[config.mk]
export PLATFORM = asap7
export DESIGN_NAME = hazard_ctrl
export DESIGN_NICKNAME = d
export VERILOG_FILES = /design/src/rtl/hazard_ctrl.sv
export SDC_FILE = /design/constraint.sdc
export NUM_CORES = 1
export LEC_CHECK = 0
export BUFFER_PORTS_ARGS = -buffer_cell BUFx2_ASAP7_75t_R
export CAP_MARGIN = 20
export CORE_MARGIN = 1.2
export CORE_UTILIZATION = 28
export CORNER = BC
export DETAILED_ROUTE_END_ITERATION = 7
export PLACE_DENSITY = 0.52
export SYNTH_ARGS = -nofsm -noshare
export SYNTH_HDL_FRONTEND = slang
export SYNTH_SLANG_ARGS = --single-unit
[constraint.sdc]
# times in ps, capacitances in fF
create_clock -name clk -period 170 [get_ports clk]
set_input_delay 17 -clock clk [delete_from_list [all_inputs] [get_ports clk]]
set_output_delay 17 -clock clk [all_outputs]
set_load 0.5 [all_outputs]
[src/rtl/hazard_ctrl.sv]
// hazard_ctrl -- pipeline hazard controller for the 5-stage RV32I core.
//
// Produces the stall/flush enables for the F/D/E/M pipeline registers and
// the execute-stage forwarding selects. Also sequences multi-cycle data
// memory accesses:
//   RUN  -> WAIT when memory is busy.
//   WAIT -> RUN when memory is ready.
//   WAIT -> HALT after MEM_TIMEOUT stalled cycles, which raises mem_err.
//
// Ports:
//   clk, rst                 clock (rising edge), async active-low reset
//   rs1_d, rs2_d             decode-stage source registers
//   rs1_e, rs2_e, rd_e       execute-stage sources / destination
//   regwrite_e, resultsrc_e  execute-stage write enable / is-load
//   pcsrc_e                  branch/jump taken in execute
//   rd_m, regwrite_m         memory-stage destination / write enable
//   mem_req_m, mem_ready_m   memory-stage access request / completion
//   rd_w, regwrite_w         writeback-stage destination / write enable
//   stall_f/d/e/m            hold PC, F/D, D/E, E/M
//   flush_d/e/w              clear F/D, D/E, M/W
//   fwd_a_e, fwd_b_e         operand selects (00 regfile, 01 W, 10 M)
//   mem_err                  sticky memory-timeout flag
//
// Optional build macro HAZARD_PERF_CNT_EN adds two extra ports:
//   stall_cycles  counts cycles with stall_f asserted (frozen in HALT)
//   flush_events  counts cycles with flush_d asserted
module hazard_ctrl #(
  parameter int MEM_TIMEOUT = 16,
  parameter int CNT_W       = 8
) (
  input  logic       clk,
  input  logic       rst,
  input  logic [4:0] rs1_d,
  input  logic [4:0] rs2_d,
  input  logic [4:0] rs1_e,
  input  logic [4:0] rs2_e,
  input  logic [4:0] rd_e,
  input  logic       regwrite_e,
  input  logic       resultsrc_e,
  input  logic       pcsrc_e,
  input  logic [4:0] rd_m,
  input  logic       regwrite_m,
  input  logic       mem_req_m,
  input  logic       mem_ready_m,
  input  logic [4:0] rd_w,
  input  logic       regwrite_w,
  output logic       stall_f,
  output logic       stall_d,
  output logic       stall_e,
  output logic       stall_m,
  output logic       flush_d,
  output logic       flush_e,
  output logic       flush_w,
  output logic [1:0] fwd_a_e,
  output logic [1:0] fwd_b_e,
  output logic       mem_err
`ifdef HAZARD_PERF_CNT_EN
  ,
  output logic [31:0] stall_cycles,
  output logic [31:0] flush_events
`endif
);

  typedef enum logic [1:0] {
    S_RUN  = 2'd0,
    S_WAIT = 2'd1,
    S_HALT = 2'd2
  } state_t;

  localparam logic [CNT_W-1:0] CNT_ONE  = CNT_W'(1);
  localparam logic [CNT_W-1:0] CNT_LAST = CNT_W'(MEM_TIMEOUT - 1);

  state_t           state_q, state_d;
  logic [CNT_W-1:0] wait_cnt_q, wait_cnt_d;
  logic             mem_err_q, mem_err_d;

  logic mw_s;       // memory stage busy
  logic lu_s;       // load-use dependency between E and D
  logic hold_s;     // freeze the pipeline and bubble W
  logic release_s;  // normal branch / load-use handling applies

  // Forwarding select: M result beats W result; x0 is never forwarded.
  function automatic logic [1:0] fwd_sel(input logic [4:0] rs,
                                         input logic       wr_m,
                                         input logic [4:0] dst_m,
                                         input logic       wr_w,
                                         input logic [4:0] dst_w);
    logic [1:0] sel;
    if (wr_m && (dst_m != 5'd0) && (dst_m == rs)) begin
      sel = 2'b10;
    end else if (wr_w && (dst_w != 5'd0) && (dst_w == rs)) begin
      sel = 2'b01;
    end else begin
      sel = 2'b00;
    end
    return sel;
  endfunction

  // Hazard terms.
  always_comb begin
    mw_s = mem_req_m && !mem_ready_m;
    lu_s = resultsrc_e && regwrite_e && (rd_e != 5'd0) &&
           ((rd_e == rs1_d) || (rd_e == rs2_d));
  end

  // Next-state logic; classifies the cycle as hold or release.
  always_comb begin
    state_d    = state_q;
    wait_cnt_d = wait_cnt_q;
    mem_err_d  = mem_err_q;
    hold_s     = 1'b0;
    release_s  = 1'b0;
    case (state_q)
      S_RUN: begin
        if (mw_s) begin
          hold_s     = 1'b1;
          state_d    = S_WAIT;
          wait_cnt_d = CNT_ONE;
        end else begin
          release_s = 1'b1;
        end
      end
      S_WAIT: begin
        // Zero-cycle release: the ready cycle is handled as a RUN cycle.
        if (mem_ready_m) begin
          release_s  = 1'b1;
          state_d    = S_RUN;
          wait_cnt_d = {CNT_W{1'b0}};
        end else if (wait_cnt_q == CNT_LAST) begin
          hold_s    = 1'b1;
          state_d   = S_HALT;
          mem_err_d = 1'b1;
        end else begin
          hold_s     = 1'b1;
          wait_cnt_d = wait_cnt_q + CNT_ONE;
        end
      end
      S_HALT: begin
        hold_s = 1'b1;
      end
      default: begin
        // Unreachable encoding: freeze the pipeline and recover to RUN.
        hold_s     = 1'b1;
        state_d    = S_RUN;
        wait_cnt_d = {CNT_W{1'b0}};
      end
    endcase
  end

  // Mealy stall/flush/forward outputs.
  // All outputs are forced low while reset is held.
  always_comb begin
    stall_f = 1'b0;
    stall_d = 1'b0;
    stall_e = 1'b0;
    stall_m = 1'b0;
    flush_d = 1'b0;
    flush_e = 1'b0;
    flush_w = 1'b0;
    fwd_a_e = 2'b00;
    fwd_b_e = 2'b00;
    if (rst) begin
      fwd_a_e = fwd_sel(rs1_e, regwrite_m, rd_m, regwrite_w, rd_w);
      fwd_b_e = fwd_sel(rs2_e, regwrite_m, rd_m, regwrite_w, rd_w);
      if (hold_s) begin
        stall_f = 1'b1;
        stall_d = 1'b1;
        stall_e = 1'b1;
        stall_m = 1'b1;
        flush_w = 1'b1;
      end else if (release_s && pcsrc_e) begin
        // A taken branch squashes the dependent instruction,
        // so a concurrent load-use is dropped.
        flush_d = 1'b1;
        flush_e = 1'b1;
      end else if (release_s && lu_s) begin
        stall_f = 1'b1;
        stall_d = 1'b1;
        flush_e = 1'b1;
      end else begin
        stall_f = 1'b0;
      end
    end else begin
      stall_f = 1'b0;
    end
  end

  // FSM state, wait counter and sticky error flag.
  always_ff @(posedge clk or negedge rst) begin
    if (!rst) begin
      state_q    <= S_RUN;
      wait_cnt_q <= {CNT_W{1'b0}};
      mem_err_q  <= 1'b0;
    end else begin
      state_q    <= state_d;
      wait_cnt_q <= wait_cnt_d;
      mem_err_q  <= mem_err_d;
    end
  end

  assign mem_err = mem_err_q;

`ifdef HAZARD_PERF_CNT_EN
  logic [31:0] stall_cycles_q, stall_cycles_d;
  logic [31:0] flush_events_q, flush_events_d;

  // Performance counter increments.
  // The stall counter is frozen while HALT is reached.
  always_comb begin
    stall_cycles_d = stall_cycles_q;
    flush_events_d = flush_events_q;
    if (stall_f && (state_q != S_HALT)) begin
      stall_cycles_d = stall_cycles_q + 32'd1;
    end else begin
      stall_cycles_d = stall_cycles_q;
    end
    if (flush_d) begin
      flush_events_d = flush_events_q + 32'd1;
    end else begin
      flush_events_d = flush_events_q;
    end
  end

  // Performance counter registers.
  always_ff @(posedge clk or negedge rst) begin
    if (!rst) begin
      stall_cycles_q <= 32'd0;
      flush_events_q <= 32'd0;
    end else begin
      stall_cycles_q <= stall_cycles_d;
      flush_events_q <= flush_events_d;
    end
  end

  assign stall_cycles = stall_cycles_q;
  assign flush_events = flush_events_q;
`endif

endmodule

==> impl_metrics.json, run 1 <==
{
  "async_flop_share": 1.00,
  "dieArea_um2": 108,
  "numClockSinks": 11,
  "synth_area_um2": 17.8,
  "min_period_ps": 168,
  "power_frac_comb": 0.524,
  "final_max_slew_viol_count": 0,
  "finClkSkew_ps": 2.20,
  "setup_viol": 0,
  "cts_buffers": 3,
  "ys_ff_latch": 11,
  "layout_common_cells": "BUFx2, XNOR2x2, BUFx3, INVx1",
  "pwr-share-seq": 0.259,
  "num_vias": 1582,
  "cp_max_fo": 5,
  "placed_cell_area_um2": 24.5,
  "die_y_um": 10.4,
  "routed_wirelength_um": 446,
  "drc": 0,
  "max_cap_viol_count": 0,
  "slew_headroom": 0.888,
  "cp_slowest_cell": "DFFASRHQNx1",
  "pin_count": 56,
  "drive_gt1_frac": 0.600,
  "row_count": 29,
  "htree_levels": 1,
  "grt_pass1_wl_um": 721,
  "clockBufferDepth": 2,
  "grt_max_degree": 14,
  "total_power_mw": 0.302,
  "sw_frac_of_total": 0.345,
  "dominantRegCellSynth": "DFFASRHQNx1",
  "hold_viol": 0,
  "port_buffers": 55,
  "crit_path_cell_trace": "AND4x1, AND5x2, OA21x2, AO221x2",
  "first_pass_iters": 2,
  "ys_types": 28,
  "place_congestion": 0.573,
  "fmax_mhz": 5960,
  "synthTopCellsByArea": "XNOR2x2, DFFASRHQNx1, AND3x1, AND4x1, AO221x2",
  "syn_area_per_cell_um2": 0.134,
  "synth_cells": 133,
  "critical_path_class": "flip-flop to flip-flop",
  "synth_top_area_frac": 0.270,
  "setup_ws_ps": 2.14,
  "grt_usage": 0.0508,
  "netSwitchingPower_mw": 0.104,
  "critPathLaunchType": "flip-flop",
  "final_nets": 255,
  "synthToLayoutAreaGrowth_pct": 40.9,
  "grt_overflow": 0,
  "crit_required_ps": 187,
  "p_per_area_mw_per_mm2": 12000,
  "clockPowerShare": 0.217,
  "via_per_inst": 5.90,
  "final_common_cell": "BUFx2",
  "die_width_um": 10.4,
  "cp.arrival_ps": 185,
  "crit_path_end_kind": "flip-flop",
  "yosys.area.top_type": "XNOR2x2",
  "post-route-period-util": 0.987,
  "fin_area_um2": 25.2,
  "worst_slew_pin_slew_ps": 35.8,
  "rsz0062_at_grt": "true",
  "cts_root_buffer": "BUFx2",
  "clkSlewWorstSetupHoldPaths_ps": 17,
  "final_antenna_net_count": 0,
  "grt_pass1_vias": 1587,
  "ys_warn_count": 1,
  "critPathMaxStageDelay_ps": 52,
  "hold_path_class": "input port to asynchronous set/reset pin",
  "outcome": "finished clean",
  "core_um2": 62.2,
  "dpl.hpwl_um": 386,
  "reg2reg_depth": 4,
  "diodes": 0,
  "vdd_drop_max_mv": 2.19,
  "holdWs_ps": 6.23,
  "clkLatencyLatePin_ps": 30,
  "drt_iter0_markers": 24,
  "pre_cts_ws_ps": 3.18,
  "start_util": 0.287,
  "cts_tree": "built",
  "power.leakage_nw": 15.7,
  "avgRoutedWirePerCell_um": 1.66,
  "intPower_mw": 0.198,
  "yosysSeqAreaShare": 0.234
}
-- through the flow --
step / std cells / util / setup TNS (ps)
4_1_cts: 267 / 0.403 / -4.78
6_report: 268 / 0.405 / 0
5_1_grt: 268 / 0.405 / -4.40
2_1_floorplan: 143 / - / -2.57
3_5_place_dp: 260 / 0.394 / 0
3_3_place_gp: 260 / 0.394 / 0
-- power by group through the flow --
stage / registers (mW) / logic [mW] / clock network (mW)
final: 0.0782 / 0.158 / 0.0656
after global routing: 0.0788 / 0.166 / 0.0717
after CTS: 0.0779 / 0.161 / 0.0684
after detailed placement: 0.0795 / 0.157 / 0
after global placement: 0.0795 / 0.157 / 0
after floorplan: 0.0824 / 0.0973 / 0
-- worst max-delay path: cells and delay by family (launching register included) --
family          cells  cell delay [ps]
compound gates      2               44
flops               1               52
simple gates        2               59
-- sequential cells by signal, summed over array words and instances, names as in the netlist --
| name | flops |
|---|---|
| mem_err | 1 |
| wait_cnt_q | 8 |
| state_q | 2 |
-- kinds of logic after synthesis --
logic type | after synthesis | share of synthesized area
xor gates and xnor gates | 30 | 0.270
AOI/OAI and AO/OA | 25 | 0.165
DFF | 11 | 0.234
other | 1 | 0.00245
and+or+nand+nor | 47 | 0.266
buffers and inverters | 19 | 0.0637
-- cell type report --
| type | instances | area (um^2) |
|---|---|---|
| flip-flops and latches | 11 | 4.17 |
| fillers | 329 | 37.0 |
| repair buffers | 70 | 5.47 |
| inverters | 12 | 0.525 |
| tie cells | 11 | 0.481 |
| multi-input cells | 102 | 12.5 |
| clock buffers | 4 | 0.292 |
| well taps | 58 | 1.69 |
-- Yosys cell counts (4+ instances only) --
cell type	number
DFFASRHQNx1	11
NOR2x1	5
AO221x2	4
OR3x1	5
INVx1	12
AO21x1	6
AND2x2	4
XNOR2x2	30
OA211x2	5
AND5x1	4
AND3x1	9
AND4x1	7
BUFx2	4
-- metal layers --
| layer | global-route usage | wire length (um) | vias up |
|---|---|---|---|
| M3 | 0.0917 | 199 | 86 |
| M7 | 0 | 0 | - |
| M2 | 0.106 | 172 | 845 |
| M6 | 0 | 0 | 0 |
| M1 | - | - | 620 |
| M5 | 0.0292 | 34 | 0 |
| M4 | 0.0226 | 41 | 31 |
-- repair_timing --
action | CTS | global route
resized for setup | 2 | 3
setup endpoints to repair | 7 | 10
endpoints found under the hold margin | 4 | 0
pin swaps | 2 | 2
hold buffers | 2 | 0
setup buffers | 1 | 2
-- final timing paths --
kind                                      end     startpoint  slack [ps]
worst min-delay path            wait_cnt_q[2]            rst           6
max in group asynchronous       wait_cnt_q[7]            rst         149
worst min register to register        mem_err        mem_err          46
min in group clk                   state_q[0]    mem_ready_m          12
worst max-delay path            wait_cnt_q[2]  wait_cnt_q[5]           2
worst max register to register  wait_cnt_q[2]  wait_cnt_q[5]           2
No activity file was read; power rests on OpenSTA's default activity.
==> inputs of run 2 (changes only) <==
CTS_CLUSTER_DIAMETER = 15   (was unset)
clock period = 150 ps   (was 170 ps; I/O delays follow)
==> impl_metrics.json, run 2 (synthesis results as in run 1) <==
{
  "fin_util": 0.417,
  "grt_usage": 0.0482,
  "rsz0062_at_grt": "true",
  "layout_common_cells": "BUFx2, XNOR2x2, BUFx3, INVx1",
  "diodes": 0,
  "r2r-end": "wait_cnt_q[2]",
  "reg2reg_depth": 4,
  "setup_viol": 16,
  "largest_reg_flops": 8,
  "cts_buffers": 3,
  "fin_area_um2": 25.9,
  "first_pass_iters": 2,
  "fillers": 311,
  "final_nets": 262,
  "synthToLayoutAreaGrowth_pct": 45.1,
  "final_common_cell": "BUFx2",
  "hold_viol": 0,
  "die_y_um": 10.4,
  "row_count": 29,
  "final_antenna_net_count": 0,
  "max_cap_viol_count": 0,
  "grt_pass1_wl_um": 684,
  "dr_wl_m4_um": 46,
  "crit_path_end_kind": "primary output",
  "grt_max_degree": 18,
  "m2_usage": 0.0928,
  "clockBufferDepth": 2,
  "crit_required_ps": 135,
  "cts_tree": "built",
  "num_vias": 1556,
  "critPathMostFrequentCell": "BUFx3",
  "routed_wirelength_um": 429,
  "crit_path_cell_trace": "BUFx3, AO21x2, AND4x1, AO21x1, BUFx3",
  "worst-path-buf-inv": 2,
  "critical_path_class": "flip-flop to primary output",
  "critPathLaunchType": "flip-flop",
  "p_per_area_mw_per_mm2": 13400,
  "finClkSkew_ps": 1.53,
  "grt_use_m4": 0.0259,
  "vdd_drop_max_mv": 2.94,
  "clkLatencyLatePin_ps": 29,
  "final_max_slew_viol_count": 0,
  "post-route-period-util": 1.15,
  "worstSetupEndpoint": "flush_e",
  "htree_levels": 1,
  "m3_usage": 0.0863,
  "power.leakage_nw": 16.4,
  "setup_ws_ps": -21.9,
  "dpl.hpwl_um": 376,
  "r2r-start": "wait_cnt_q[5]",
  "pre_cts_ws_ps": -15.2,
  "violations": "setup timing",
  "cp.depth": 5,
  "cts_root_buffer": "BUFx2",
  "drive_gt1_frac": 0.627,
  "cp.arrival_ps": 157,
  "crit_family": "flip-flops",
  "wl_m3_um": 188,
  "fmax_mhz": 5820,
  "grt_pass1_vias": 1576,
  "cp_slowest_cell": "DFFASRHQNx1",
  "rrSetupSlack_ps": -16,
  "avgRoutedWirePerCell_um": 1.56,
  "slew_headroom": 0.850,
  "busiest_layer": "M2",
  "port_buffers": 55,
  "start_util": 0.287,
  "die_width_um": 10.4,
  "placed_cell_area_um2": 25.1,
  "hold_path_class": "input port to asynchronous set/reset pin",
  "clkSlewWorstSetupHoldPaths_ps": 16,
  "drc": 0,
  "critical_path.startpoint": "state_q[0]",
  "drt_iter0_markers": 25,
  "core_um2": 62.2,
  "wl_m2_um": 151,
  "via_per_inst": 5.66,
  "outcome": "complete, but fails checks",
  "cp_max_fo": 3,
  "min_period_ps": 172,
  "worst_slew_pin_slew_ps": 47.9,
  "top_register": "wait_cnt_q",
  "critPathMaxStageDelay_ps": 44,
  "place_congestion": 0.562,
  "numClockSinks": 11,
  "pin_count": 56,
  "dieArea_um2": 108,
  "grt_overflow": 0
}
run 2: cell count changes in the layout (fill, tap and decap cells not counted):
cell	delta
AND3x1	-1
AND3x4	+1
AO22x1	-1
AO22x2	+1
BUFx2	-3
BUFx3	+11
BUFx6f	-1
OR3x1	-1
OR3x2	+1
run 2: how the worst min path moves through the flow:
stage | startpoint | to | slack, ps | cells past startpoint
final | rst | wait_cnt_q[7] | 4 | 3
after global routing | rst | wait_cnt_q[7] | 5 | 3
after CTS | rst | wait_cnt_q[7] | 5 | 3
after detailed placement | rst | wait_cnt_q[7] | 34 | 2
after global placement | rst | wait_cnt_q[6] | 34 | 2
after floorplan | rst | mem_err | -2 | 0
run 2: layout make-up:
type | instances | area, um^2 | share of cell area
clock buffers | 4 | 0.292 | 0.0113
inverters | 12 | 0.525 | 0.0203
multi-input cells | 102 | 12.7 | 0.489
flip-flops and latches | 11 | 4.17 | 0.161
well taps | 58 | 1.69 | 0.0653
tie cells | 11 | 0.481 | 0.0186
repair buffers | 77 | 6.07 | 0.234
run 2: report_power, final:
part | switching, mW | total (mW) | leakage (nW) | internal (mW)
clock | 0.0379 | 0.0733 | 0.174 | 0.0354
sequential | 0.00845 | 0.0880 | 1.13 | 0.0795
combinational | 0.0712 | 0.186 | 15.1 | 0.115
total | 0.118 | 0.348 | 16.4 | 0.230
run 2: timing repair:
item                                   CTS  global route
setup buffers                            1             1
endpoints found under the hold margin   11             0
setup endpoints to repair               15            17
gates resized for setup                  7             4
cloned                                   0             0
pin swaps                                6             5
hold buffers                             1             0
run 2: worst register-to-register path, stage delays in order, from the launching register on:
cell and delay [ps]:
DFFASRHQNx1 52, AND4x1 31, AND5x2 27, OA21x2 20, AO221x2 24
run 2: layer usage:
| metal | up-vias | part of all wire |
|---|---|---|
| M1 | 634 | - |
| M4 | 34 | 0.11 |
| M5 | 0 | 0.098 |
| M6 | 0 | 0 |
| M7 | - | 0 |
| M3 | 88 | 0.44 |
| M2 | 800 | 0.35 |
run 2: per-stage QoR:
| step | TNS [ps] | cells | hold WS [ps] | total power, mW |
|---|---|---|---|---|
| detailed placement | -87.8 | 268 | 33.9 | 0.272 |
| finish | -232 | 275 | 4.15 | 0.348 |
| floorplan | -109 | 143 | -1.90 | 0.204 |
| global placement | -84.2 | 268 | 34.3 | 0.273 |
| global route | -311 | 275 | 5.22 | 0.363 |
| CTS | -238 | 274 | 4.90 | 0.350 |
==> inputs of run 3 (changes only) <==
CORE_ASPECT_RATIO = 0.7   (was unset)
==> impl_metrics.json, run 3 (synthesis results as in run 1) <==
{
  "htree_levels": 1,
  "fin_util": 0.415,
  "port_buffers": 55,
  "grt_pass1_vias": 1519,
  "fmax_mhz": 5840,
  "critPathLaunchType": "flip-flop",
  "max_cap_viol_count": 0,
  "post-route-period-util": 1.14,
  "clkSlewWorstSetupHoldPaths_ps": 16,
  "critical_path.startpoint": "state_q[0]",
  "rsz0062_at_grt": "true",
  "crit_path_end_kind": "primary output",
  "layout_common_cells": "BUFx2, XNOR2x2, BUFx3, INVx1",
  "largest_reg_flops": 8,
  "numClockSinks": 11,
  "dieArea_um2": 108,
  "via_per_inst": 6.15,
  "final_nets": 261,
  "dpl.hpwl_um": 394,
  "final_max_slew_viol_count": 0,
  "die_y_um": 9.08,
  "busiest_layer": "M2",
  "worstSetupEndpoint": "flush_e",
  "p_per_area_mw_per_mm2": 14000,
  "critical_path_class": "flip-flop to primary output",
  "grt_usage": 0.0531,
  "rrSetupSlack_ps": -18,
  "cp_max_fo": 3,
  "min_period_ps": 171,
  "cp_slowest_cell": "DFFASRHQNx1",
  "core_um2": 61.2,
  "drc": 0,
  "clkLatencyLatePin_ps": 30,
  "pin_count": 56,
  "reg2reg_depth": 4,
  "first_pass_iters": 4,
  "final_common_cell": "BUFx2",
  "avgRoutedWirePerCell_um": 1.70,
  "wl_m2_um": 196,
  "place_congestion": 0.582,
  "top_register": "wait_cnt_q",
  "slew_headroom": 0.853,
  "row_count": 24,
  "grt_pass1_wl_um": 727,
  "grt_use_m4": 0.0275,
  "critPathMaxStageDelay_ps": 44,
  "m2_usage": 0.133,
  "cts_root_buffer": "BUFx2",
  "diodes": 0,
  "r2r-start": "wait_cnt_q[5]",
  "dr_wl_m4_um": 50,
  "wl_m3_um": 171,
  "crit_required_ps": 135,
  "die_width_um": 11.9,
  "final_cells": 264,
  "synthToLayoutAreaGrowth_pct": 42.2,
  "final_antenna_net_count": 0,
  "finClkSkew_ps": 2.01,
  "num_vias": 1623,
  "hold_viol": 0,
  "vdd_drop_max_mv": 3.58,
  "m3_usage": 0.0785,
  "place_inst": 256,
  "setup_ws_ps": -21.2,
  "outcome": "complete, but fails checks",
  "violations": "setup timing",
  "worst_slew_pin_slew_ps": 47.2,
  "critPathMostFrequentCell": "BUFx3",
  "routed_wirelength_um": 450,
  "fin_tns_setup_ps": -240,
  "power.leakage_nw": 16.1,
  "setup_viol": 15,
  "start_util": 0.291,
  "drive_gt1_frac": 0.616,
  "cts_tree": "built",
  "drt_iter0_markers": 50,
  "r2r-end": "wait_cnt_q[1]",
  "cp.arrival_ps": 156,
  "crit_path_cell_trace": "BUFx3, AO21x2, AND4x1, AO21x1, BUFx3",
  "clockBufferDepth": 2,
  "grt_overflow": 0,
  "grt_max_degree": 18,
  "cts_buffers": 3,
  "hold_path_class": "input port to asynchronous set/reset pin"
}
-- run 3: cell types whose count changed in the layout (fill, tap and decap cells not counted), sizes merged --
cell | before | now
BUF | 81 | 80
-- run 3: cell type report --
| cell class | instances | area (um^2) |
|---|---|---|
| clock buffers | 4 | 0.292 |
| fillers | 336 | 35.9 |
| inverters | 12 | 0.525 |
| multi-input cells | 102 | 12.5 |
| flip-flops and latches | 11 | 4.17 |
| well taps | 48 | 1.40 |
| tie cells | 11 | 0.481 |
| repair buffers | 76 | 5.98 |
-- run 3: worst min path at each step --
stage / slack (ps) / from / cells past startpoint / to
after global placement: 32 / rst / 2 / wait_cnt_q[5]
final: 3 / rst / 3 / wait_cnt_q[5]
after CTS: 4 / rst / 3 / wait_cnt_q[0]
after floorplan: -2 / rst / 0 / mem_err
after detailed placement: 33 / rst / 2 / wait_cnt_q[5]
after global routing: 4 / rst / 3 / wait_cnt_q[5]
-- run 3: critical path, delay by kind of cell, from the launching register on --
family	cells	cell delay, ps
DFF	1	44
and+or+nand+nor	1	22
AOI/OAI and AO/OA	2	32
buffers and inverters	2	27
-- run 3: power breakdown --
group | leakage (nW) | internal (mW) | switching [mW]
Combinational | 14.8 | 0.120 | 0.0727
Sequential | 1.13 | 0.0795 | 0.00866
Clock | 0.174 | 0.0354 | 0.0384
-- run 3: through the flow --
| stage | total power, mW | setup WS (ps) | instance area [um^2] | hold WS [ps] |
|---|---|---|---|---|
| floorplan | 0.204 | -22.6 | 18.3 | -1.90 |
| global placement | 0.275 | -14.3 | 24.6 | 32.1 |
| detailed placement | 0.275 | -15.8 | 24.6 | 32.8 |
| CTS | 0.357 | -22.9 | 25.4 | 3.79 |
| global route | 0.370 | -28.4 | 25.4 | 3.77 |
| finish | 0.355 | -21.2 | 25.4 | 3.39 |
-- run 3: what timing repair did --
action | 4_1_cts | 5_1_grt
gates resized for setup | 8 | 0
hold buffers | 1 | 0
pin swaps | 7 | 1
hold endpoints to repair | 11 | 0
setup endpoints to repair | 16 | 15
setup buffers | 3 | 0
cloned | 0 | 0
-- run 3: routing by layer --
layer  share of wire  vias up
M1                 -      632
M2              0.44      855
M3              0.38      101
M4              0.11       35
M5             0.069        0
M6                 0        0
M7                 0        -
